The PDK used here is IHP SG13G2 with a modified .lib file: the timing, capacitance and power values were changed, while the .lef, .gds and wire RC files are unchanged. All results below are for the modified .lib, and differ from what the original PDK gives.

**src/rtl/move_sequencer_if.sv**
```systemverilog
// ============================================================================
// Module      : move_sequencer_if
// Description : Bus between move_sequencer and board_updater.
//               master : sequencer side. It drives the start pulse, the move,
//                        the side to move, the committed board and the ko
//                        board. It receives the updater result and verdicts.
//               slave  : updater side, with the directions mirrored.
//               Boards are [row][col][cell]. Cell encoding: 00 empty,
//               01 black, 10 white.
// Revision    : 1.0 - initial release
// ============================================================================
`default_nettype none

interface move_sequencer_if;
  logic                 upd_start;       // 1-cycle start pulse
  logic [7:0]           upd_move;        // [7:4] row, [3:0] col
  logic                 upd_turn;        // 1 = white
  logic [8:0][8:0][1:0] upd_board;       // committed board
  logic [8:0][8:0][1:0] upd_ko;          // previous committed board
  logic [8:0][8:0][1:0] upd_next_board;  // updater result
  logic                 upd_valid;       // verdict: legal
  logic                 upd_invalid;     // verdict: illegal

  modport master (
    output upd_start, upd_move, upd_turn, upd_board, upd_ko,
    input  upd_next_board, upd_valid, upd_invalid
  );

  modport slave (
    input  upd_start, upd_move, upd_turn, upd_board, upd_ko,
    output upd_next_board, upd_valid, upd_invalid
  );
endinterface

`default_nettype wire

```
**src/rtl/move_sequencer.sv**
```systemverilog
// ============================================================================
// Module      : move_sequencer
// Description : Turn controller in front of board_updater. It serves only the
//               side to move. It pre-checks the move for range and for an
//               occupied target, then runs the updater and waits for its
//               verdict. On a legal verdict it commits the board, the ko
//               board and the turn. It also tracks passes and game-over.
// Ports       : clk_in, rst_n_in   clock, async active-low reset
//               new_game           1-cycle clear pulse
//               req_b/w, move_b/w  level requests and their moves
//               ack_b/w, nack_b/w  1-cycle commit / reject pulses
//               upd                move_sequencer_if.master to the updater
//               turn               side to move (0 = black)
//               move_count         commits + passes, saturating at 255
//               game_over          two consecutive passes seen
//               err_timeout        sticky updater timeout
// Config      : define MOVE_SEQ_TIMEOUT_EN to bound the wait for a verdict
//               at TIMEOUT_CYCLES. When it is not defined, the wait is
//               unbounded and err_timeout is tied to 0.
// Revision    : 1.0 - initial release
// ============================================================================
`default_nettype none

module move_sequencer #(
  parameter logic [7:0]  PASS_CODE      = 8'hFF,
  parameter int unsigned TIMEOUT_CYCLES = 255
) (
  input  wire               clk_in,
  input  wire               rst_n_in,
  input  wire               new_game,
  input  wire               req_b,
  input  wire               req_w,
  input  wire  [7:0]        move_b,
  input  wire  [7:0]        move_w,
  output logic              ack_b,
  output logic              ack_w,
  output logic              nack_b,
  output logic              nack_w,
  move_sequencer_if.master  upd,
  output logic              turn,
  output logic [7:0]        move_count,
  output logic              game_over,
  output logic              err_timeout
);

  typedef enum logic [2:0] {
    S_IDLE   = 3'd0,
    S_CHECK  = 3'd1,
    S_START  = 3'd2,
    S_WAIT   = 3'd3,
    S_COMMIT = 3'd4,
    S_REJECT = 3'd5,
    S_OVER   = 3'd6
  } state_t;

  if (TIMEOUT_CYCLES < 1) begin : g_bad_timeout
    $error("move_sequencer: TIMEOUT_CYCLES must be at least 1");
  end

  state_t               r_state;
  logic [8:0][8:0][1:0] r_board;
  logic [8:0][8:0][1:0] r_ko;
  logic                 r_turn;
  logic [7:0]           r_move;
  logic                 r_side;      // side that owns the current grant
  logic                 r_pass;      // previous action was a pass
  logic [7:0]           r_count;
  logic                 r_game_over;
  logic                 r_ng_pend;   // new_game seen while the updater runs
  logic                 r_start;
  logic                 r_ack_b;
  logic                 r_ack_w;
  logic                 r_nack_b;
  logic                 r_nack_w;

  logic       w_is_pass;
  logic       w_in_range;
  logic [3:0] w_row;
  logic [3:0] w_col;
  logic       w_occupied;
  logic       w_resp_busy;
  logic       w_grant_req;
  logic [7:0] w_grant_move;
  logic [7:0] w_count_inc;
  logic       w_verdict;
  logic       w_timeout;
  logic       w_wait_done;
  logic       w_clear_now;

  assign w_is_pass  = (r_move == PASS_CODE);
  assign w_in_range = (r_move[7:4] <= 4'd8) && (r_move[3:0] <= 4'd8);
  // Clamp the index so that an out-of-range move never addresses the board.
  assign w_row      = w_in_range ? r_move[7:4] : 4'd0;
  assign w_col      = w_in_range ? r_move[3:0] : 4'd0;
  assign w_occupied = w_in_range && (r_board[w_row][w_col] != 2'b00);

  // While an ack or nack is on the wire, the source still holds req.
  // Ignoring requests in that cycle prevents a double service.
  assign w_resp_busy  = r_ack_b | r_ack_w | r_nack_b | r_nack_w;
  assign w_grant_req  = r_turn ? req_w  : req_b;
  assign w_grant_move = r_turn ? move_w : move_b;
  assign w_count_inc  = (r_count == 8'hFF) ? r_count : r_count + 8'd1;

  assign w_verdict   = upd.upd_valid | upd.upd_invalid;
  assign w_wait_done = w_verdict | w_timeout;

`ifdef MOVE_SEQ_TIMEOUT_EN
  localparam int c_CNT_W = (TIMEOUT_CYCLES > 255) ? $clog2(TIMEOUT_CYCLES + 1) : 8;
  localparam logic [c_CNT_W-1:0] c_TO_LAST = c_CNT_W'(TIMEOUT_CYCLES - 1);

  logic [c_CNT_W-1:0] r_wait_cnt;
  logic               r_err_timeout;

  assign w_timeout = (r_state == S_WAIT) && (r_wait_cnt == c_TO_LAST) && !w_verdict;

  always_ff @(posedge clk_in or negedge rst_n_in) begin
    if (!rst_n_in) begin
      r_wait_cnt    <= '0;
      r_err_timeout <= 1'b0;
    end else begin
      r_wait_cnt <= (r_state == S_WAIT) ? r_wait_cnt + 1'b1 : '0;
      if (w_timeout) begin
        r_err_timeout <= 1'b1;
      end
    end
  end

  assign err_timeout = r_err_timeout;
`else
  assign w_timeout   = 1'b0;
  assign err_timeout = 1'b0;
`endif

  // A new_game in START or WAIT is deferred until the updater finishes.
  // In every other state it takes effect at once and wins over a grant.
  always_comb begin
    w_clear_now = 1'b0;
    case (r_state)
      S_START: w_clear_now = 1'b0;
      S_WAIT:  w_clear_now = (r_ng_pend | new_game) & w_wait_done;
      default: w_clear_now = new_game;
    endcase
  end

  always_ff @(posedge clk_in or negedge rst_n_in) begin
    if (!rst_n_in) begin
      r_state     <= S_IDLE;
      r_board     <= '0;
      r_ko        <= '0;
      r_turn      <= 1'b0;
      r_move      <= 8'd0;
      r_side      <= 1'b0;
      r_pass      <= 1'b0;
      r_count     <= 8'd0;
      r_game_over <= 1'b0;
      r_ng_pend   <= 1'b0;
      r_start     <= 1'b0;
      r_ack_b     <= 1'b0;
      r_ack_w     <= 1'b0;
      r_nack_b    <= 1'b0;
      r_nack_w    <= 1'b0;
    end else begin
      r_start  <= 1'b0;
      r_ack_b  <= 1'b0;
      r_ack_w  <= 1'b0;
      r_nack_b <= 1'b0;
      r_nack_w <= 1'b0;

      if (w_clear_now) begin
        // Any verdict that arrives together with a deferred clear is dropped.
        r_board     <= '0;
        r_ko        <= '0;
        r_turn      <= 1'b0;
        r_count     <= 8'd0;
        r_pass      <= 1'b0;
        r_game_over <= 1'b0;
        r_ng_pend   <= 1'b0;
        r_state     <= S_IDLE;
      end else begin
        case (r_state)
          S_IDLE: begin
            if (w_grant_req && !w_resp_busy) begin
              r_move  <= w_grant_move;
              r_side  <= r_turn;
              r_state <= S_CHECK;
            end
          end

          S_CHECK: begin
            if (w_is_pass) begin
              r_turn      <= ~r_turn;
              r_count     <= w_count_inc;
              r_pass      <= 1'b1;
              r_game_over <= r_pass;
              r_ack_b     <= ~r_side;
              r_ack_w     <= r_side;
              r_state     <= r_pass ? S_OVER : S_IDLE;
            end else if (!w_in_range || w_occupied) begin
              r_state <= S_REJECT;
            end else begin
              r_start <= 1'b1;
              r_state <= S_START;
            end
          end

          S_START: begin
            if (new_game) begin
              r_ng_pend <= 1'b1;
            end
            r_state <= S_WAIT;
          end

          S_WAIT: begin
            if (new_game) begin
              r_ng_pend <= 1'b1;
            end
            if (upd.upd_valid) begin
              r_ko    <= r_board;
              r_board <= upd.upd_next_board;
              r_turn  <= ~r_turn;
              r_pass  <= 1'b0;
              r_count <= w_count_inc;
              r_ack_b <= ~r_side;
              r_ack_w <= r_side;
              r_state <= S_COMMIT;
            end else if (upd.upd_invalid || w_timeout) begin
              r_nack_b <= ~r_side;
              r_nack_w <= r_side;
              r_state  <= S_REJECT;
            end
          end

          // The ack is already on the wire. This state only covers that cycle.
          S_COMMIT: r_state <= S_IDLE;

          // A verdict or timeout rejection raised its nack on the way in.
          // A pre-check rejection arrives with no nack yet and raises it here.
          S_REJECT: begin
            if (!(r_nack_b | r_nack_w)) begin
              r_nack_b <= ~r_side;
              r_nack_w <= r_side;
            end
            r_state <= S_IDLE;
          end

          S_OVER: begin
            if (!w_resp_busy) begin
              r_nack_b <= req_b;
              r_nack_w <= req_w;
            end
          end

          default: r_state <= S_IDLE;
        endcase
      end
    end
  end

  assign ack_b      = r_ack_b;
  assign ack_w      = r_ack_w;
  assign nack_b     = r_nack_b;
  assign nack_w     = r_nack_w;
  assign turn       = r_turn;
  assign move_count = r_count;
  assign game_over  = r_game_over;

  assign upd.upd_start = r_start;
  assign upd.upd_move  = r_move;
  assign upd.upd_turn  = r_turn;
  assign upd.upd_board = r_board;
  assign upd.upd_ko    = r_ko;

endmodule

`default_nettype wire
```
**src/flat_wrapper.sv**
```systemverilog
// flat-port wrapper written by rule: the top's interface ports become plain ports
module move_sequencer_flat 
#(
  parameter logic [7:0]  PASS_CODE      = 8'hFF,
  parameter int unsigned TIMEOUT_CYCLES = 255
)
  (clk_in, rst_n_in, new_game, req_b, req_w, move_b, move_w, ack_b, ack_w, nack_b, nack_w, turn, move_count, game_over, err_timeout, upd_upd_start, upd_upd_move, upd_upd_turn, upd_upd_board, upd_upd_ko, upd_upd_next_board, upd_upd_valid, upd_upd_invalid);
  move_sequencer_if upd_i ();
  input  wire clk_in;
  input  wire rst_n_in;
  input  wire new_game;
  input  wire req_b;
  input  wire req_w;
  input  wire  [7:0] move_b;
  input  wire  [7:0] move_w;
  output logic ack_b;
  output logic ack_w;
  output logic nack_b;
  output logic nack_w;
  output logic turn;
  output logic [7:0] move_count;
  output logic game_over;
  output logic err_timeout;
  output wire logic [$bits(upd_i.upd_start)-1:0] upd_upd_start;
  output wire logic [$bits(upd_i.upd_move)-1:0] upd_upd_move;
  output wire logic [$bits(upd_i.upd_turn)-1:0] upd_upd_turn;
  output wire logic [$bits(upd_i.upd_board)-1:0] upd_upd_board;
  output wire logic [$bits(upd_i.upd_ko)-1:0] upd_upd_ko;
  input wire logic [$bits(upd_i.upd_next_board)-1:0] upd_upd_next_board;
  input wire logic [$bits(upd_i.upd_valid)-1:0] upd_upd_valid;
  input wire logic [$bits(upd_i.upd_invalid)-1:0] upd_upd_invalid;
  assign upd_upd_start = upd_i.upd_start;
  assign upd_upd_move = upd_i.upd_move;
  assign upd_upd_turn = upd_i.upd_turn;
  assign upd_upd_board = upd_i.upd_board;
  assign upd_upd_ko = upd_i.upd_ko;
  assign upd_i.upd_next_board = upd_upd_next_board;
  assign upd_i.upd_valid = upd_upd_valid;
  assign upd_i.upd_invalid = upd_upd_invalid;
  move_sequencer #(.PASS_CODE(PASS_CODE), .TIMEOUT_CYCLES(TIMEOUT_CYCLES)) u_core (.clk_in(clk_in), .rst_n_in(rst_n_in), .new_game(new_game), .req_b(req_b), .req_w(req_w), .move_b(move_b), .move_w(move_w), .ack_b(ack_b), .ack_w(ack_w), .nack_b(nack_b), .nack_w(nack_w), .upd(upd_i), .turn(turn), .move_count(move_count), .game_over(game_over), .err_timeout(err_timeout));
endmodule
```
**config.mk**
```make
export PLATFORM = ihp-sg13g2
export DESIGN_NAME = move_sequencer_flat
export DESIGN_NICKNAME = d
export VERILOG_FILES = /design/src/rtl/move_sequencer_if.sv /design/src/rtl/move_sequencer.sv /design/src/flat_wrapper.sv
export SDC_FILE = /design/constraint.sdc
export NUM_CORES = 1
export LEC_CHECK = 0
export BUFFER_PORTS_ARGS = -buffer_cell sg13g2_buf_1
export CAP_MARGIN = 30
export CORE_MARGIN = 20
export CORE_UTILIZATION = 30
export CTS_CLUSTER_SIZE = 7
export DETAILED_ROUTE_END_ITERATION = 10
export LIB_FILES = /design/modified/sg13g2_stdcell_typ_1p20V_25C.lib
export PLACE_DENSITY = 0.48
export SLEW_MARGIN = 20
export SYNTH_ARGS = -nofsm -noshare
export SYNTH_HDL_FRONTEND = slang
export SYNTH_SLANG_ARGS = --single-unit
```
**constraint.sdc**
```tcl
create_clock -name clk_in -period 6.15 [get_ports clk_in]
set_clock_uncertainty 0.15 [all_clocks]
set_input_delay 0.9225 -clock clk_in [delete_from_list [all_inputs] [get_ports clk_in]]
set_output_delay 0.9225 -clock clk_in [all_outputs]
set_load 0.01 [all_outputs]
```
**ihp-sg13g2_excerpts/config.mk**
```make
# From ihp-sg13g2/config.mk (excerpt)
# The design's config.mk overrides what is set with ?=.
export DONT_USE_CELLS += \
sg13g2_lgcp_1 \
sg13g2_sighold \
sg13g2_slgcp_1 \
sg13g2_dfrbp_2
export IO_PLACER_V ?= Metal2
export IO_PLACER_H ?= Metal3
export MIN_ROUTING_LAYER    ?= Metal2
export MAX_ROUTING_LAYER    ?= Metal5
```
**ihp-sg13g2_excerpts/tech.lef**
```lef
# From ihp-sg13g2/lef/sg13g2_tech.lef (excerpt)
LAYER Metal1
  TYPE ROUTING ;
  DIRECTION HORIZONTAL ;
  PITCH 0.42 ;
  WIDTH 0.16 ;
END Metal1
LAYER Metal2
  TYPE ROUTING ;
  DIRECTION VERTICAL ;
  PITCH 0.48 ;
  WIDTH 0.20 ;
END Metal2
LAYER Metal3
  TYPE ROUTING ;
  DIRECTION HORIZONTAL ;
  PITCH 0.42 ;
  WIDTH 0.20 ;
END Metal3
LAYER Metal4
  TYPE ROUTING ;
  DIRECTION VERTICAL ;
  PITCH 0.48 ;
  WIDTH 0.20 ;
END Metal4
LAYER Metal5
  TYPE ROUTING ;
  DIRECTION HORIZONTAL ;
  PITCH 0.42 ;
  WIDTH 0.20 ;
END Metal5
# From ihp-sg13g2/lef/sg13g2_stdcell.lef (excerpt)
SITE CoreSite
  CLASS CORE ;
  SIZE 0.48 BY 3.78 ;
END CoreSite
```
**ihp-sg13g2_excerpts/setRC.tcl**
```tcl
# From ihp-sg13g2/setRC.tcl (excerpt)
# kohm/um and pF/um, for estimates until the routed wires are extracted.
set_layer_rc -layer Metal2 -resistance 2.53519E-03 -capacitance 1.69121E-04
set_layer_rc -layer Metal3 -resistance 1.54329E-03 -capacitance 1.82832E-04
set_layer_rc -layer Metal4 -resistance 6.31424E-04 -capacitance 1.66454E-04
set_layer_rc -layer Metal5 -resistance 6.84051E-04 -capacitance 8.57431E-05
set_wire_rc -signal -resistance 2.07259E-03 -capacitance 1.73072E-04
set_wire_rc -clock -resistance 2.48603E-03 -capacitance 1.44812E-04
```
**ihp-sg13g2_excerpts/modified/cells.lib**
```liberty
/* modified .lib (not the original values) */
/* An excerpt, not the whole library; the values are the modified ones that the flow read. Cells:
   for some kinds of gate, the type with the most total area after synthesis of run 1. It also
   covers part of the worst setup path after synthesis of run 1. Some of that path's arcs have their
   delay table, with only the index points near the path's slews and loads. Of an arc's conditions,
   only those that set its delay on the path are kept. Further tables are examples, with their first
   few index points only. Everything else is left out. */
/* /design/modified/sg13g2_stdcell_typ_1p20V_25C.lib (modified) */
library (sg13g2_stdcell_typ_1p20V_25C) {
  delay_model : table_lookup;
  capacitive_load_unit (1,pf);
  leakage_power_unit : "1pW";
  time_unit : "1ns";
  voltage_unit : "1V";
  nom_voltage : 1.2;
  power_lut_template (POWER_7x7ds1) {
    variable_1 : input_transition_time;
    variable_2 : total_output_net_capacitance;
  }
  lu_table_template (TIMING_DELAY_7x7ds1) {
    variable_1 : input_net_transition;
    variable_2 : total_output_net_capacitance;
  }
  power_lut_template (passive_POWER_7x1ds1) {
    variable_1 : input_transition_time;
  }
  cell (sg13g2_a21o_1) {
    area : 12.7008;
    pin (X) {
      direction : "output";
      function : "((A1*A2)+B1)";
      timing () {
        related_pin : "B1";
        timing_sense : positive_unate;
        timing_type : combinational;
        when : "(A1 * !A2)";
        cell_fall (TIMING_DELAY_7x7ds1) {
          index_1 ("0.0186, 0.0966");
          index_2 ("0.001, 0.0234");
          values ( \
            "0.103661, 0.177966", \
            "0.140932, 0.215665" \
          );
        }
      }
    }
    pin (A1) {
      direction : "input";
      capacitance : 0.00279911;
    }
    pin (A2) {
      direction : "input";
      capacitance : 0.00289156;
    }
    pin (B1) {
      direction : "input";
      capacitance : 0.00271058;
    }
  }
  cell (sg13g2_a21oi_1) {
    area : 9.072;
    cell_leakage_power : 207.203;
    pin (Y) {
      direction : "output";
      function : "!((A1*A2)+B1)";
      internal_power () {
        related_pin : "B1";
        rise_power (POWER_7x7ds1) {
          index_1 ("0.0186, 0.0966");
          index_2 ("0.001, 0.0234");
          values ( \
            "0.00295441, 0.00354387", \
            "0.0028761, 0.00321601" \
          );
        }
      }
    }
    pin (A1) {
      direction : "input";
      capacitance : 0.00310434;
    }
    pin (A2) {
      direction : "input";
      capacitance : 0.00314097;
    }
    pin (B1) {
      direction : "input";
      capacitance : 0.00296464;
    }
  }
  cell (sg13g2_and3_1) {
    area : 12.7008;
    cell_leakage_power : 287.458;
    pin (X) {
      direction : "output";
      function : "(A*B*C)";
      timing () {
        related_pin : "A";
        timing_sense : positive_unate;
        timing_type : combinational;
        cell_rise (TIMING_DELAY_7x7ds1) {
          index_1 ("0.0186, 0.0966, 0.174");
          index_2 ("0.001, 0.0234, 0.039");
          values ( \
            "0.151033, 0.278053, 0.351911", \
            "0.204456, 0.332334, 0.406676", \
            "0.243346, 0.373803, 0.448182" \
          );
        }
      }
    }
    pin (A) {
      direction : "input";
      capacitance : 0.00276393;
    }
    pin (B) {
      direction : "input";
      capacitance : 0.00274071;
    }
    pin (C) {
      direction : "input";
      capacitance : 0.0027495;
    }
  }
  cell (sg13g2_buf_1) {
    area : 7.2576;
    cell_leakage_power : 134.587;
    pin (X) {
      direction : "output";
      function : "A";
    }
    pin (A) {
      direction : "input";
      capacitance : 0.0027387;
    }
  }
  cell (sg13g2_buf_2) {
    area : 9.072;
    pin (X) {
      direction : "output";
      function : "A";
      timing () {
        related_pin : "A";
        timing_sense : positive_unate;
        timing_type : combinational;
        cell_rise (TIMING_DELAY_7x7ds1) {
          index_1 ("0.0966, 0.174");
          index_2 ("0.001, 0.0468");
          values ( \
            "0.111275, 0.19602", \
            "0.140102, 0.226611" \
          );
        }
      }
    }
    pin (A) {
      direction : "input";
      capacitance : 0.0031693;
    }
  }
  cell (sg13g2_dfrbpq_1) {
    area : 48.9888;
    cell_leakage_power : 765.774;
    pin (Q) {
      direction : "output";
      function : "IQ";
      timing () {
        related_pin : "CLK";
        timing_sense : non_unate;
        timing_type : rising_edge;
        cell_rise (TIMING_DELAY_7x7ds1) {
          index_1 ("0.0186, 0.0966, 0.174");
          index_2 ("0.001, 0.0234");
          values ( \
            "0.276672, 0.392154", \
            "0.343173, 0.459673", \
            "0.388607, 0.504892" \
          );
        }
      }
    }
    pin (CLK) {
      direction : "input";
      capacitance : 0.00360058;
      internal_power () {
        rise_power (passive_POWER_7x1ds1) {
          index_1 ("0.0186, 0.0966, 0.174");
          values ( \
            "0.0154655, 0.0149247, 0.0149617" \
          );
        }
      }
    }
    pin (D) {
      direction : "input";
      capacitance : 0.00184551;
    }
    pin (RESET_B) {
      direction : "input";
      capacitance : 0.00661266;
    }
    ff (IQ,IQN) {
      clear : "RESET_B'";
      clocked_on : "CLK";
      next_state : "D";
    }
  }
  cell (sg13g2_inv_1) {
    area : 5.4432;
    cell_leakage_power : 119.076;
    pin (Y) {
      direction : "output";
      function : "!(A)";
      timing () {
        related_pin : "A";
        timing_sense : negative_unate;
        timing_type : combinational;
        cell_rise (TIMING_DELAY_7x7ds1) {
          index_1 ("0.0186, 0.0966");
          index_2 ("0.001, 0.0234");
          values ( \
            "0.0246776, 0.101876", \
            "0.0478001, 0.152855" \
          );
        }
      }
    }
    pin (A) {
      direction : "input";
      capacitance : 0.00266673;
    }
  }
  cell (sg13g2_mux2_1) {
    area : 18.144;
    cell_leakage_power : 298.07;
    pin (X) {
      direction : "output";
      function : "(!S*A0)+(S*A1)";
      timing () {
        related_pin : "A0";
        timing_sense : positive_unate;
        timing_type : combinational;
        cell_rise (TIMING_DELAY_7x7ds1) {
          index_1 ("0.0186, 0.0966");
          index_2 ("0.001, 0.0234, 0.039");
          values ( \
            "0.0816506, 0.154637, 0.200513", \
            "0.118354, 0.191684, 0.23766" \
          );
        }
      }
    }
    pin (A0) {
      direction : "input";
      capacitance : 0.00311422;
    }
    pin (A1) {
      direction : "input";
      capacitance : 0.00323076;
    }
    pin (S) {
      direction : "input";
      capacitance : 0.00565635;
    }
  }
  cell (sg13g2_nand2_1) {
    area : 7.2576;
    cell_leakage_power : 201.489;
    pin (Y) {
      direction : "output";
      function : "!(A*B)";
      timing () {
        related_pin : "A";
        timing_sense : negative_unate;
        timing_type : combinational;
        cell_rise (TIMING_DELAY_7x7ds1) {
          index_1 ("0.0186, 0.0966, 0.174");
          index_2 ("0.001, 0.0234, 0.039");
          values ( \
            "0.0361216, 0.138108, 0.206853", \
            "0.0694919, 0.205926, 0.277123", \
            "0.0861451, 0.25966, 0.33936" \
          );
        }
      }
      internal_power () {
        related_pin : "B";
        rise_power (POWER_7x7ds1) {
          index_1 ("0.0186, 0.0966, 0.174");
          index_2 ("0.001, 0.0234");
          values ( \
            "0.00239769, 0.00257904", \
            "0.00221017, 0.00241171", \
            "0.00235317, 0.00233591" \
          );
        }
      }
    }
    pin (A) {
      direction : "input";
      capacitance : 0.00343426;
    }
    pin (B) {
      direction : "input";
      capacitance : 0.00354396;
    }
  }
  cell (sg13g2_nor2_1) {
    area : 7.2576;
    cell_leakage_power : 117.751;
    pin (Y) {
      direction : "output";
      function : "!(A+B)";
    }
    pin (A) {
      direction : "input";
      capacitance : 0.00428736;
    }
    pin (B) {
      direction : "input";
      capacitance : 0.00411587;
    }
  }
  cell (sg13g2_nor3_1) {
    area : 9.072;
    pin (Y) {
      direction : "output";
      function : "!(A+B+C)";
      timing () {
        related_pin : "C";
        timing_sense : negative_unate;
        timing_type : combinational;
        cell_fall (TIMING_DELAY_7x7ds1) {
          index_1 ("0.0186, 0.0966, 0.174");
          index_2 ("0.001, 0.0234, 0.039");
          values ( \
            "0.0262505, 0.0806377, 0.117163", \
            "0.0521657, 0.131387, 0.171245", \
            "0.0657913, 0.169166, 0.215977" \
          );
        }
      }
    }
    pin (A) {
      direction : "input";
      capacitance : 0.00424548;
    }
    pin (B) {
      direction : "input";
      capacitance : 0.00426139;
    }
    pin (C) {
      direction : "input";
      capacitance : 0.00408725;
    }
  }
  cell (sg13g2_o21ai_1) {
    area : 9.072;
    cell_leakage_power : 269.743;
    pin (Y) {
      direction : "output";
      function : "!((A1+A2)*B1)";
      timing () {
        related_pin : "A1";
        timing_sense : negative_unate;
        timing_type : combinational;
        cell_rise (TIMING_DELAY_7x7ds1) {
          index_1 ("0.0186, 0.0966");
          index_2 ("0.001, 0.0234");
          values ( \
            "0.104941, 0.351094", \
            "0.149697, 0.40197" \
          );
        }
      }
    }
    pin (A1) {
      direction : "input";
      capacitance : 0.00461902;
    }
    pin (A2) {
      direction : "input";
      capacitance : 0.00457662;
    }
    pin (B1) {
      direction : "input";
      capacitance : 0.00439719;
    }
  }
  cell (sg13g2_or3_1) {
    area : 12.7008;
    cell_leakage_power : 149.965;
    pin (X) {
      direction : "output";
      function : "(A+B+C)";
      timing () {
        related_pin : "A";
        timing_sense : positive_unate;
        timing_type : combinational;
        cell_rise (TIMING_DELAY_7x7ds1) {
          index_1 ("0.0186, 0.0966");
          index_2 ("0.001, 0.0234");
          values ( \
            "0.0955435, 0.195652", \
            "0.156054, 0.256746" \
          );
        }
      }
    }
    pin (A) {
      direction : "input";
      capacitance : 0.00264611;
    }
    pin (B) {
      direction : "input";
      capacitance : 0.00257818;
    }
    pin (C) {
      direction : "input";
      capacitance : 0.00245114;
    }
  }
  cell (sg13g2_tielo) {
    area : 7.2576;
    cell_leakage_power : 101.234;
    pin (L_LO) {
      direction : "output";
      function : "0";
    }
  }
  cell (sg13g2_xnor2_1) {
    area : 14.5152;
    cell_leakage_power : 237.616;
    pin (Y) {
      direction : "output";
      function : "!(A^B)";
      timing () {
        related_pin : "B";
        timing_sense : positive_unate;
        timing_type : combinational;
        when : "A";
        cell_fall (TIMING_DELAY_7x7ds1) {
          index_1 ("0.0186, 0.0966, 0.174");
          index_2 ("0.001, 0.0234");
          values ( \
            "0.135966, 0.308429", \
            "0.196481, 0.373504", \
            "0.235774, 0.414984" \
          );
        }
      }
    }
    pin (A) {
      direction : "input";
      capacitance : 0.00674615;
    }
    pin (B) {
      direction : "input";
      capacitance : 0.00610597;
    }
  }
}
```
(results with the modified .lib)
== Cells and area after synthesis of run 1, for the excerpt's cell types ==
Cells by type
  dfrbpq_1: count 353, total area 17293.0 um2
  nand2_1: count 676, total area 4906.1 um2
  a21oi_1: count 348, total area 3157.1 um2
  buf_1: count 120, total area 870.9 um2
  mux2_1: count 31, total area 562.5 um2
  nor2_1: count 54, total area 391.9 um2
  o21ai_1: count 35, total area 317.5 um2
  nor3_1: count 30, total area 272.2 um2
  a21o_1: count 9, total area 114.3 um2
  inv_1: count 20, total area 108.9 um2
  buf_2: count 11, total area 99.8 um2
  or3_1: count 6, total area 76.2 um2
  and3_1: count 5, total area 63.5 um2
  xnor2_1: count 4, total area 58.1 um2
  tielo: count 1, total area 7.3 um2
  types not in the excerpt (24): count 151, total area 1971.6 um2
  total: count 1854, total area 30270.8 um2

== Worst setup path after synthesis of run 1, arc by arc ==
Ideal clock, no wire load.
Launch
  path type: input-to-reg
  input arrival: 0.9225 ns
Arc by arc
  o21ai_1: pins A1 to Y, edge in and out fall to rise, input slew 0.0000 ns, fanout 2, load 0.0061 pF, cell delay 0.1503 ns, arrival at the output 1.0728 ns
  a21o_1: pins A2 to X, edge in and out rise to rise, input slew 0.1496 ns, fanout 1, load 0.0028 pF, cell delay 0.1612 ns, arrival at the output 1.2340 ns
  buf_1: pins A to X, edge in and out rise to rise, input slew 0.0350 ns, fanout 6, load 0.0202 pF, cell delay 0.1344 ns, arrival at the output 1.3684 ns
  a21oi_1: pins A1 to Y, edge in and out rise to fall, input slew 0.1083 ns, fanout 1, load 0.0026 pF, cell delay 0.0914 ns, arrival at the output 1.4599 ns
  a21o_1: pins B1 to X, edge in and out fall to fall, input slew 0.0598 ns, fanout 1, load 0.0031 pF, cell delay 0.1304 ns, arrival at the output 1.5903 ns
  buf_2: pins A to X, edge in and out fall to fall, input slew 0.0327 ns, fanout 6, load 0.0226 pF, cell delay 0.1151 ns, arrival at the output 1.7053 ns
  o21ai_1: pins B1 to Y, edge in and out fall to rise, input slew 0.0562 ns, fanout 1, load 0.0032 pF, cell delay 0.0727 ns, arrival at the output 1.7781 ns
  buf_2: pins A to X, edge in and out rise to rise, input slew 0.1357 ns, fanout 6, load 0.0312 pF, cell delay 0.1822 ns, arrival at the output 1.9603 ns
  nor3_1: pins C to Y, edge in and out rise to fall, input slew 0.0907 ns, fanout 1, load 0.0061 pF, cell delay 0.0678 ns, arrival at the output 2.0280 ns
  xnor2_1: pins B to Y, edge in and out fall to fall, input slew 0.0672 ns, fanout 1, load 0.0040 pF, cell delay 0.1972 ns, arrival at the output 2.2253 ns
  nor2_1: pins B to Y, edge in and out fall to rise, input slew 0.1078 ns, fanout 1, load 0.0018 pF, cell delay 0.0722 ns, arrival at the output 2.2974 ns
At the end point
  data arrival time: 2.2974 ns
  required time: 5.7738 ns
  setup slack: 3.4764 ns

(results with the modified .lib)
==> results by group, run 1 <==
Clock network
  • CTS Hold Bufs: 0
  • TritonCTS Buffers: 60
  • Clock sinks: 353
  • H-tree depth: 3
  • Post-CTS setup buffers: 0
  • Root Buffer: buf_16
  • Worst-path clk slew: 0.03 ns
  • Resized cells post-CTS: 0
  • Latest clock arrival within the worst-skew pair: 0.39 ns
  • Max clock buf depth: 3
  • CTS tree: done

Flow run
  • Max Cap Viol: 0

STA
  • Fin crit period: 3.799 ns
  • Final hold slack: 0.3727 ns
  • Max-slew violations: 0
  • Slew headroom: 0.6554
  • Max frequency: 263.2 MHz
  • Final worst setup slack: 2.351 ns
  • Unrepaired setup endpoints after global routing: no
  • Final setup violating endpoints: 0
  • Worst slew pin tran: 0.8639 ns
  • Setup_tns: 0 ns
  • Final period utilization: 0.6178
  • Fin. Hold Viols: 0
  • Max-fanout violation count: 0

Yosys
  • Post-Syn Instances: 1854
  • Area fraction of the dominant cell type after synthesis: 0.5713
  • Synth top area cells: dfrbpq_1 (57%), nand2_1 (16%), a21oi_1 (10%), buf_1 (2.9%), mux2_1 (1.9%)
  • Post-synth top cells: nand2_1 (676), dfrbpq_1 (353), a21oi_1 (348)
  • Yosys warns: 1
  • Biggest area consumer among synthesized cells: dfrbpq_1
  • Sequential area share after synthesis: 0.5713
  • Mapped Avg Cell Area: 16.33 um^2
  • Synth Cell Area: 30270 um^2
  • Syn nets: 2039
  • Top FF cell, synth: dfrbpq_1
  • Most frequent cell after synthesis: nand2_1
  • #FFs+latches synth: 353
  • Netlist cell types: 39

Cells and area
  • Share of cells above drive strength 1: 0.03474
  • Area growth from synthesis to layout: 24.41%
  • Filler cells: 6428
  • Fin nets: 2743
  • # diodes: 0
  • Non-Filler Instances: 2562

Worst setup path
  • Crit end category: register
  • Worst path slowest cell: buf_1
  • Critical path data required time: 6.14 ns
  • Arrival time at the worst endpoint: 3.79 ns
  • Slack of the worst reg-to-reg path: 2.35 ns
  • CP max FO: 8
  • Max stage delay on crit path: 0.39 ns
  • Buf/Inv on CP: 3
  • Crit-path cells: buf_1, nand2b_2, a21o_1, buf_1, buf_1, nor3_1, o21ai_1, nand4_1, nand3_1, a22oi_1, a21o_1, nand3b_1
  • Setup CP Type: register to register
  • Worst setup SP type: register
  • CP top delay family: simple AND/OR/NAND/NOR gates
  • CP dominant cell by count: buf_1

Power
  • Power Density: 224.9 nW/um^2
  • P_sw: 1.522 mW
  • Switch share: 0.1797
  • Clock power frac: 0.358
  • Reg power frac: 0.538
  • Logic pwr share: 0.104
  • P_int: 6.941 mW
  • VDD IR-drop max: 4.074 mV
  • P_leak: 6921 nW

Placed design
  • Dpl hpwl: 89290 um
  • Setup slack at placement: 2.392 ns
  • RePlAce Congestion: 0.6290
  • # placed instances: 2496
  • IO Port Bufs: 532

Floorplan
  • Placement Rows: 83
  • Die Y: 357.7 um
  • Initial Util: 0.3041
  • Tapcells: 0
  • IO Pins: 534
  • DIE AREA: 127900 um^2
  • Die Wd: 357.7 um
  • Core Area: 99540 um^2

Detailed routing
  • DRT Pass-1 Iters: 4
  • Final wirelength: 107000 um
  • Initial DRC count: 703
  • Post-DRT Antenna Nets: 0
  • Drt drc: 0
  • DR vias: 15630
  • Detail-routed via count per cell: 6.101
  • Average wire per standard cell: 41.75 um

GRT
  • Largest net degree at the start of global routing: 9
  • Gr usage total: 0.1063
  • First-pass GRT wire length: 147900 um
  • Number of global-route vias before repair: 16830
  • Initial antenna violation count: 0
  • Congestion Overflow GR: 0

Min path
  • Hold WC Path Type: register to register

Status
  • Status: complete, no violations
state kept, by name (all words and copies together) (netlist names):
signal / cells
u_core.ack_b: 1
u_core.nack_b: 1
u_core.upd.upd_move: 8
u_core.nack_w: 1
u_core.r_ng_pend: 1
u_core.r_side: 1
u_core.upd.upd_start: 1
u_core.r_state: 3
u_core.game_over: 1
u_core.upd.upd_ko: 162
u_core.move_count: 8
u_core.upd.upd_board: 162
u_core.ack_w: 1
u_core.r_pass: 1
u_core.turn: 1
worst paths after layout:
path,startpoint,to,depth (start not counted)
setup / recovery,u_core.upd.upd_move[0],u_core.r_state[2],12
hold reg to reg,u_core.upd.upd_ko[139],u_core.upd.upd_ko[139],2
setup reg to reg,u_core.upd.upd_move[0],u_core.r_state[2],12
min in group asynchronous,rst_n_in,u_core.upd.upd_ko[130],2
max in group asynchronous,rst_n_in,u_core.upd.upd_ko[24],5
hold / removal,u_core.upd.upd_ko[139],u_core.upd.upd_ko[139],2
tightest hold or removal path, delay by kind of cell (launching register included):
family	cells	cell delay (ns)
and+or+nand+nor	1	0.07
AOI/OAI and AO/OA	1	0.07
DFF	1	0.31
logic make-up after synthesis:
group	count (synthesis)	share of synthesized area
DFF	353	0.5713
xor gates and xnor gates	4	0.001918
AOI/OAI and AO/OA	429	0.1342
muxes	35	0.02362
and+or+nand+nor	865	0.2218
buffers and inverters	167	0.04693
other	1	0.0002398
cell type report:
class	instances	area, um^2	share of cell area
multi-input combinational	1333	11550	0.3067
clock inverter	1	10.89	0.0002891
timing repair buffer	788	5730	0.1521
tie	1	7.258	0.0001927
inverter	21	119.8	0.003180
sequential	353	17290	0.4592
clock buffer	65	2948	0.07829
layer usage:
layer	track usage	routed length, um	vias to the layer above
Metal3	0.2085	58880	242
Metal2	0.2127	46100	7505
Metal4	0.002457	1757	8
Metal5	0.0007481	227	-
Metal1	-	-	7877
layout by cell type, fill, tap and decap left out, types with 4 or more instances in the layout:
cell      instances
buf_16           65
nor3_2            4
mux4_1            4
nand3b_1          9
nand2b_1         11
mux2_1           31
nand2_1         676
nor2b_2           4
and2_1            6
nor3_1           30
or3_1             6
nand4_1           7
a221oi_1         15
o21ai_1          35
nor2_1           54
dfrbpq_1        353
a22oi_1          17
xnor2_1           4
a21oi_2           5
or2_1             8
buf_1           785
nand3_1          14
inv_1            20
nor2b_1          13
nor4_1            9
and3_1            5
a21oi_1         348
a21o_1            9
per-stage QoR:
step / area, um^2 / util / power, mW
after floorplan: 30270 / - / 5.189
after global placement: 34700 / 0.3486 / 5.477
after detailed placement: 34700 / 0.3486 / 5.478
after CTS: 37660 / 0.3783 / 8.479
after global routing: 37660 / 0.3783 / 8.646
final: 37660 / 0.3783 / 8.469
power groups by stage:
stage	sequential [mW]	clock [mW]	combinational (mW)
finish	4.55	3.03	0.884
global route	4.56	3.13	0.959
CTS	4.55	3.04	0.882
detailed placement	4.60	0	0.879
global placement	4.60	0	0.879
floorplan	4.58	0	0.614
Power figures use the tool's default switching activity.
==> run 2: changes to the inputs <==
--- a/config.mk
+++ b/config.mk
@@ -12,7 +12,7 @@
 export CTS_CLUSTER_SIZE = 7
 export DETAILED_ROUTE_END_ITERATION = 10
 export LIB_FILES = /design/modified/sg13g2_stdcell_typ_1p20V_25C.lib
-export PLACE_DENSITY = 0.48
+export PLACE_DENSITY = 0.5
 export SLEW_MARGIN = 20
 export SYNTH_ARGS = -nofsm -noshare
 export SYNTH_HDL_FRONTEND = slang
==> constraint.sdc (replaced) <==
create_clock -name clk_in -period 3.4 [get_ports clk_in]
set_clock_uncertainty 0.15 [all_clocks]
set_input_delay 0.51 -clock clk_in [delete_from_list [all_inputs] [get_ports clk_in]]
set_output_delay 0.51 -clock clk_in [all_outputs]
set_load 0.01 [all_outputs]
(results with the modified .lib)
==> run 2 against run 1 <==
Effect of this change: core utilization grew 0.37 points; clock-buffer cell count is the same; global-route usage grew 0.056 points; total power increased by 81%; largest cell class unchanged; highest routed layer unchanged.
==> results by group, run 2 (synthesis results as in run 1) <==
Cells and area
  • Share of cells above drive strength 1: 0.04162 (was 0.03474)
  • Fin nets: 2776 (was 2743)
  • Filler cells: 6350 (was 6428)
  • # diodes: 0 (unchanged)
  • Most frequent cells in the layout: buf_1 (800), nand2_1 (676), dfrbpq_1 (353), a21oi_1 (348), buf_16 (65) (was buf_1 (785), nand2_1 (676), dfrbpq_1 (353), a21oi_1 (348), buf_16 (65))
  • Area growth from synthesis to layout: 25.62% (was 24.41%)
  • Final core utilization: 0.3820 (was 0.3783)
  • Commonest non-fill, non-tap cell in the layout: buf_1 (unchanged)

Power
  • Power Density: 403.2 nW/um^2 (was 224.9 nW/um^2)
  • VDD IR-drop max: 8.982 mV (was 4.074 mV)
  • P_leak: 6913 nW (was 6921 nW)

Worst setup path
  • CP max FO: 8 (unchanged)
  • Setup CP Type: register to register (unchanged)
  • Slack of the worst reg-to-reg path: 0.25 ns (was 2.35 ns)
  • Worst setup SP type: register (unchanged)
  • Worst Setup SP: u_core.upd.upd_move[5] (was u_core.upd.upd_move[0])
  • Critical path data required time: 3.41 ns (was 6.14 ns)
  • Arrival time at the worst endpoint: 3.16 ns (was 3.79 ns)
  • Crit end category: register (unchanged)
  • Worst r2r src: u_core.upd.upd_move[5] (was u_core.upd.upd_move[0])

Clock network
  • Latest clock arrival within the worst-skew pair: 0.39 ns (about the same)
  • Worst-path clk slew: 0.03 ns (about the same)
  • Post-CTS setup buffers: 0 (unchanged)
  • CTS tree: done (unchanged)
  • TritonCTS Buffers: 60 (unchanged)
  • H-tree depth: 3 (unchanged)
  • Clock sinks: 353 (unchanged)
  • Max clock buf depth: 3 (unchanged)
  • Root Buffer: buf_16 (unchanged)

GRT
  • First-pass GRT wire length: 149000 um (was 147900 um)
  • Number of global-route vias before repair: 16970 (was 16830)
  • Gr usage total: 0.1069 (was 0.1063)
  • Congestion Overflow GR: 0 (unchanged)
  • Initial antenna violation count: 2 (was 0)
  • Largest net degree at the start of global routing: 9 (unchanged)

Floorplan
  • IO Pins: 534 (unchanged)
  • Placement Rows: 83 (unchanged)
  • Die Wd: 357.7 um (unchanged)
  • Die Y: 357.7 um (unchanged)
  • Tapcells: 0 (unchanged)
  • Initial Util: 0.3041 (unchanged)
  • Core Area: 99540 um^2 (unchanged)
  • DIE AREA: 127900 um^2 (unchanged)

STA
  • Final period utilization: 0.9260 (was 0.6178)
  • Slew headroom: 0.7193 (was 0.6554)
  • Max-fanout violation count: 0 (unchanged)
  • Max frequency: 317.6 MHz (was 263.2 MHz)
  • Unrepaired setup endpoints after global routing: no (unchanged)
  • Final setup violating endpoints: 0 (unchanged)
  • Setup_tns: 0 ns (unchanged)
  • Fin crit period: 3.148 ns (was 3.799 ns)
  • Worst slew pin tran: 0.7039 ns (was 0.8639 ns)
  • Max-slew violations: 0 (unchanged)
  • Fin. Hold Viols: 0 (unchanged)

Status
  • Status: complete, no violations (unchanged)

Min path
  • Hold WC Path Type: primary input to register (was register to register)
  • Hold Crit Start: upd_upd_next_board[13] (was u_core.upd.upd_ko[139])

Detailed routing
  • DR vias: 15900 (was 15630)
  • Initial DRC count: 916 (was 703)
  • Drt drc: 0 (unchanged)
  • DRT Pass-1 Iters: 5 (was 4)
  • Final wirelength: 106600 um (was 107000 um)
  • Post-DRT Antenna Nets: 0 (unchanged)
  • Average wire per standard cell: 41.07 um (was 41.75 um)
  • Detail-routed via count per cell: 6.126 (was 6.101)

Placed design
  • Dpl hpwl: 89590 um (was 89290 um)
  • IO Port Bufs: 532 (unchanged)
  • RePlAce Congestion: 0.6232 (was 0.6290)

Flow run
  • Max Cap Viol: 0 (unchanged)
-- run 2: cell types whose count changed in the layout (fill, tap and decap cells not counted) --
| cell | delta |
|---|---|
| buf_8 | +6 |
| buf_1 | +15 |
| buf_4 | +1 |
| nor2_1 | -1 |
| nor2_2 | +1 |
| buf_2 | +11 |
-- run 2: power by group --
group          total, mW  internal, mW  switching [mW]
registers           8.24          8.10           0.142
logic               1.60         0.606           0.996
clock network       5.49          3.88            1.60
total               15.3          12.6            2.74
-- run 2: worst paths after layout --
kind	end	depth (start not counted)
setup / recovery	u_core.move_count[3]	10
hold / removal	u_core.upd.upd_board[13]	3
setup reg to reg	u_core.move_count[3]	10
hold reg to reg	u_core.upd.upd_ko[91]	2
max in group asynchronous	u_core.upd.upd_board[109]	5
min in group asynchronous	u_core.upd.upd_ko[134]	1
-- run 2: routing by layer --
metal,up-vias,track usage,wire length (um)
Metal2,7651,0.2115,44760
Metal5,-,0.0009351,345
Metal1,7961,-,-
Metal4,14,0.001195,1487
Metal3,272,0.2124,59980
-- run 2: what timing repair did --
| item | CTS | global route |
|---|---|---|
| resized for setup | 0 | 1 |
| hold buffers | 0 | 0 |
| setup endpoints to repair | 0 | 2 |
-- run 2: per-stage QoR --
| stage | power [mW] | hold slack [ns] | instance area, um^2 | setup WS [ns] | instances |
|---|---|---|---|---|---|
| after floorplan | 9.386 | 0.3152 | 30270 | 0.8834 | 1854 |
| after global placement | 9.905 | 0.3439 | 35070 | 0.3723 | 2529 |
| after detailed placement | 9.911 | 0.3587 | 35070 | 0.3519 | 2529 |
| after CTS | 15.35 | 0.1530 | 38020 | 0.3241 | 2595 |
| after global routing | 15.66 | 0.1525 | 38030 | 0.04197 | 2595 |
| final | 15.33 | 0.2167 | 38030 | 0.2517 | 2595 |
-- run 2: critical path, stage by stage, from the launching register on --
cell,delay [ns]
dfrbpq_1,0.51
buf_2,0.29
nand4_1,0.29
nor2_2,0.21
o21ai_1,0.15
a21oi_1,0.11
a21o_1,0.21
o21ai_1,0.43
nor3_1,0.22
xnor2_1,0.27
nor2_1,0.08
-- run 2: area by class of cell --
type | instances | area [um^2] | share of cell area
Clock inverter | 1 | 10.89 | 0.0002863
Inverter | 21 | 119.8 | 0.003149
Timing Repair Buffer | 821 | 6095 | 0.1603
Tie cell | 1 | 7.258 | 0.0001908
Multi-Input combinational cell | 1333 | 11550 | 0.3038
Sequential cell | 353 | 17290 | 0.4547
Clock buffer | 65 | 2948 | 0.07753
==> run 3: changes to the inputs <==
--- a/config.mk
+++ b/config.mk
@@ -5,14 +5,15 @@
 export SDC_FILE = /design/constraint.sdc
 export NUM_CORES = 1
 export LEC_CHECK = 0
+export ABC_AREA = 1
 export BUFFER_PORTS_ARGS = -buffer_cell sg13g2_buf_1
 export CAP_MARGIN = 30
 export CORE_MARGIN = 20
-export CORE_UTILIZATION = 30
+export CORE_UTILIZATION = 45
 export CTS_CLUSTER_SIZE = 7
 export DETAILED_ROUTE_END_ITERATION = 10
 export LIB_FILES = /design/modified/sg13g2_stdcell_typ_1p20V_25C.lib
-export PLACE_DENSITY = 0.5
+export PLACE_DENSITY = 0.71
 export SLEW_MARGIN = 20
 export SYNTH_ARGS = -nofsm -noshare
 export SYNTH_HDL_FRONTEND = slang
(results with the modified .lib)
==> run 3 against run 2 <==
Effect of this change: via count is 4.6% higher; core utilization is 19 points higher; first-iteration DRC count is 19% higher; sequential share of layout area is 0.23 points lower; register-to-register slack worse by 0.04 ns; critical path depth is 6 higher; clock power is 7.1% lower; highest routed layer unchanged.
==> results by group, run 3 <==
GRT
  • Gr usage total: 0.1296 (was 0.1069)
  • Congestion Overflow GR: 0 (unchanged)
  • Largest net degree at the start of global routing: 9 (unchanged)
  • Number of global-route vias before repair: 16550 (was 16970)
  • Initial antenna violation count: 0 (was 2)
  • First-pass GRT wire length: 131100 um (was 149000 um)

Power
  • Clock power frac: 0.317 (was 0.358)
  • Logic pwr share: 0.164 (was 0.105)
  • P_int: 12.73 mW (was 12.59 mW)
  • Switch share: 0.2075 (was 0.1785)
  • Power Density: 420.5 nW/um^2 (was 403.2 nW/um^2)
  • VDD IR-drop max: 14.97 mV (was 8.982 mV)
  • P_sw: 3.335 mW (was 2.737 mW)
  • Reg power frac: 0.519 (was 0.538)
  • P_leak: 3370 nW (was 6913 nW)
  • Tot Pwr: 16.07 mW (was 15.33 mW)

Clock network
  • TritonCTS Buffers: 60 (unchanged)
  • Max clock buf depth: 3 (unchanged)
  • H-tree depth: 3 (unchanged)
  • Latest clock arrival within the worst-skew pair: 0.46 ns (was 0.39 ns)
  • Root Buffer: buf_8 (was buf_16)
  • Clock sinks: 353 (unchanged)
  • Worst-path clk slew: 0.03 ns (about the same)
  • CTS tree: done (unchanged)

Floorplan
  • Placement Rows: 68 (was 83)
  • Die Wd: 299.9 um (was 357.7 um)
  • Die Y: 299.9 um (was 357.7 um)
  • Tapcells: 0 (unchanged)
  • Initial Util: 0.4553 (was 0.3041)
  • DIE AREA: 89930 um^2 (was 127900 um^2)
  • IO Pins: 534 (unchanged)
  • Core Area: 66750 um^2 (was 99540 um^2)

Detailed routing
  • Post-DRT Antenna Nets: 0 (unchanged)
  • Average wire per standard cell: 33.83 um (was 41.07 um)
  • Initial DRC count: 1093 (was 916)
  • DR vias: 16630 (was 15900)
  • DRT Pass-1 Iters: 5 (unchanged)
  • Drt drc: 0 (unchanged)
  • Final wirelength: 91870 um (was 106600 um)
  • Detail-routed via count per cell: 6.122 (was 6.126)

Yosys
  • Biggest area consumer among synthesized cells: dfrbpq_1 (unchanged)
  • #FFs+latches synth: 353 (unchanged)
  • Synth Cell Area: 30390 um^2 (was 30270 um^2)
  • Syn nets: 2149 (was 2039)
  • Sequential area share after synthesis: 0.5690 (was 0.5713)
  • Area fraction of the dominant cell type after synthesis: 0.5690 (was 0.5713)
  • Mapped Avg Cell Area: 15.47 um^2 (was 16.33 um^2)
  • Yosys warns: 1 (unchanged)
  • Top FF cell, synth: dfrbpq_1 (unchanged)
  • Netlist cell types: 28 (was 39)
  • Synth top area cells: dfrbpq_1 (57%), o21ai_1 (10%), nand3_1 (9.9%), inv_1 (7.0%), nor2_1 (3.1%) (was dfrbpq_1 (57%), nand2_1 (16%), a21oi_1 (10%), buf_1 (2.9%), mux2_1 (1.9%))
  • Post-synth top cells: inv_1 (392), dfrbpq_1 (353), o21ai_1 (346) (was nand2_1 (676), dfrbpq_1 (353), a21oi_1 (348))
  • Most frequent cell after synthesis: inv_1 (was nand2_1)
  • Post-Syn Instances: 1964 (was 1854)

Placed design
  • RePlAce Congestion: 0.6129 (was 0.6232)
  • Placed inst area: 35380 um^2 (was 35070 um^2)
  • IO Port Bufs: 532 (unchanged)
  • Dpl hpwl: 76300 um (was 89590 um)

STA
  • Max-slew violations: 0 (unchanged)
  • Unrepaired setup endpoints after global routing: no (unchanged)
  • Final hold slack: 0.1871 ns (was 0.2167 ns)
  • Max-fanout violation count: 0 (unchanged)
  • Max frequency: 313.3 MHz (was 317.6 MHz)
  • Final setup violating endpoints: 0 (unchanged)
  • Final period utilization: 0.9388 (was 0.9260)
  • Fin. Hold Viols: 0 (unchanged)
  • Fin crit period: 3.192 ns (was 3.148 ns)
  • Slew headroom: 0.8074 (was 0.7193)
  • Worst slew pin tran: 0.4828 ns (was 0.7039 ns)

Worst setup path
  • Setup CP Type: register to register (unchanged)
  • CP max FO: 8 (unchanged)
  • Critical path data required time: 3.46 ns (was 3.41 ns)
  • Arrival time at the worst endpoint: 3.25 ns (was 3.16 ns)
  • Crit end category: register (unchanged)
  • Worst setup SP type: register (unchanged)

Cells and area
  • Commonest non-fill, non-tap cell in the layout: buf_1 (unchanged)
  • Design Area, Final: 38220 um^2 (was 38030 um^2)
  • Share of cells above drive strength 1: 0.06811 (was 0.04162)
  • Fin nets: 2897 (was 2776)
  • Filler cells: 3631 (was 6350)
  • Area growth from synthesis to layout: 25.77% (was 25.62%)
  • Most frequent cells in the layout: buf_1 (773), inv_1 (392), dfrbpq_1 (353), o21ai_1 (346), nand3_1 (332) (was buf_1 (800), nand2_1 (676), dfrbpq_1 (353), a21oi_1 (348), buf_16 (65))
  • # diodes: 0 (unchanged)

Status
  • Status: complete, no violations (unchanged)

Flow run
  • Max Cap Viol: 0 (unchanged)

Min path
  • Hold WC Path Type: primary input to register (unchanged)
[run 3: cell types whose count changed after synthesis, moves of 12 or more]
cell,delta
nor2_1,+76
buf_2,+25
a21oi_1,-271
nor2b_1,+18
o21ai_1,+311
inv_1,+372
nor2_2,+21
a221oi_1,-15
nand2_2,+12
nand3_1,+318
buf_1,-34
mux2_1,-31
nand2_1,-629
[run 3: per-stage QoR]
step / setup slack [ns] / TNS [ns] / util / instances
floorplan: 0.6244 / 0 / - / 1964
global placement: -0.04190 / -0.06159 / 0.5300 / 2644
detailed placement: -0.01230 / -0.01348 / 0.5301 / 2645
CTS: 0.09147 / 0 / 0.5717 / 2711
global route: 0.003891 / 0 / 0.5726 / 2716
finish: 0.2081 / 0 / 0.5726 / 2716
[run 3: layer usage]
metal	vias to the layer above	global-route usage	share of wire	wire [um]
Metal4	16	0.006737	0.053	4897
Metal3	637	0.2189	0.48	43860
Metal1	8145	-	-	-
Metal2	7829	0.3011	0.47	43010
Metal5	-	0.0002678	0.0011	97
[run 3: logic make-up (layout without fill, tap and decap cells)]
| group | after synthesis | count (layout) | share of synthesized area |
|---|---|---|---|
| buffers and inverters | 529 | 1281 | 0.1090 |
| AO/OA/AOI/OAI | 442 | 442 | 0.1344 |
| other | 1 | 1 | 0.0002388 |
| flip-flops | 353 | 353 | 0.5690 |
| AND/OR/NAND/NOR | 639 | 639 | 0.1874 |
[run 3: area by class of cell]
cell class	instances	area [um^2]	share of cell area
flip-flops and latches	353	17290	0.4524
clock buffers	65	2752	0.07201
tie cells	1	7.258	0.0001899
clock inverters	1	10.89	0.0002848
multi-input cells	1081	9801	0.2564
inverters	395	2159	0.05649
repair buffers	820	6198	0.1622
[run 3: final timing paths]
check                      slack, ns                     from                   endpoint  cells after the start
max                             0.21        u_core.r_state[1]   u_core.upd.upd_board[27]                     16
min reg2reg                     0.35         u_core.r_ng_pend           u_core.r_ng_pend                      2
min                             0.19  upd_upd_next_board[105]  u_core.upd.upd_board[105]                      3
max reg2reg                     0.21        u_core.r_state[1]   u_core.upd.upd_board[27]                     16
max in group asynchronous       1.47                 rst_n_in  u_core.upd.upd_board[160]                      4
min in group asynchronous       0.71                 rst_n_in          u_core.r_state[0]                      2
[run 3: power groups by stage]
| stage | Clock [mW] | Sequential (mW) | Combinational, mW |
|---|---|---|---|
| after global placement | 0 | 8.41 | 2.53 |
| after floorplan | 0 | 8.42 | 1.65 |
| after global routing | 5.27 | 8.34 | 2.83 |
| after CTS | 5.12 | 8.33 | 2.58 |
| after detailed placement | 0 | 8.42 | 2.56 |
| final | 5.10 | 8.33 | 2.64 |
[run 3: what timing repair did]
| action | CTS | global route |
|---|---|---|
| hold buffers | 0 | 0 |
| gates resized for setup | 2 | 6 |
| setup buffers | 0 | 5 |
| endpoints found under the setup margin | 6 | 12 |
| pin swaps | 0 | 1 |
[run 3: worst max-delay path: stages, from the launching register on]
cell      delay, ns
dfrbpq_1       0.43
inv_1          0.20
nor3_2         0.22
a21oi_1        0.23
inv_1          0.25
nor2_1         0.07
inv_1          0.09
nor2_1         0.07
nor2b_2        0.07
inv_1          0.07
nor2_1         0.12
buf_8          0.17
buf_8          0.12
buf_2          0.13
buf_1          0.16
buf_2          0.23
o21ai_1        0.16
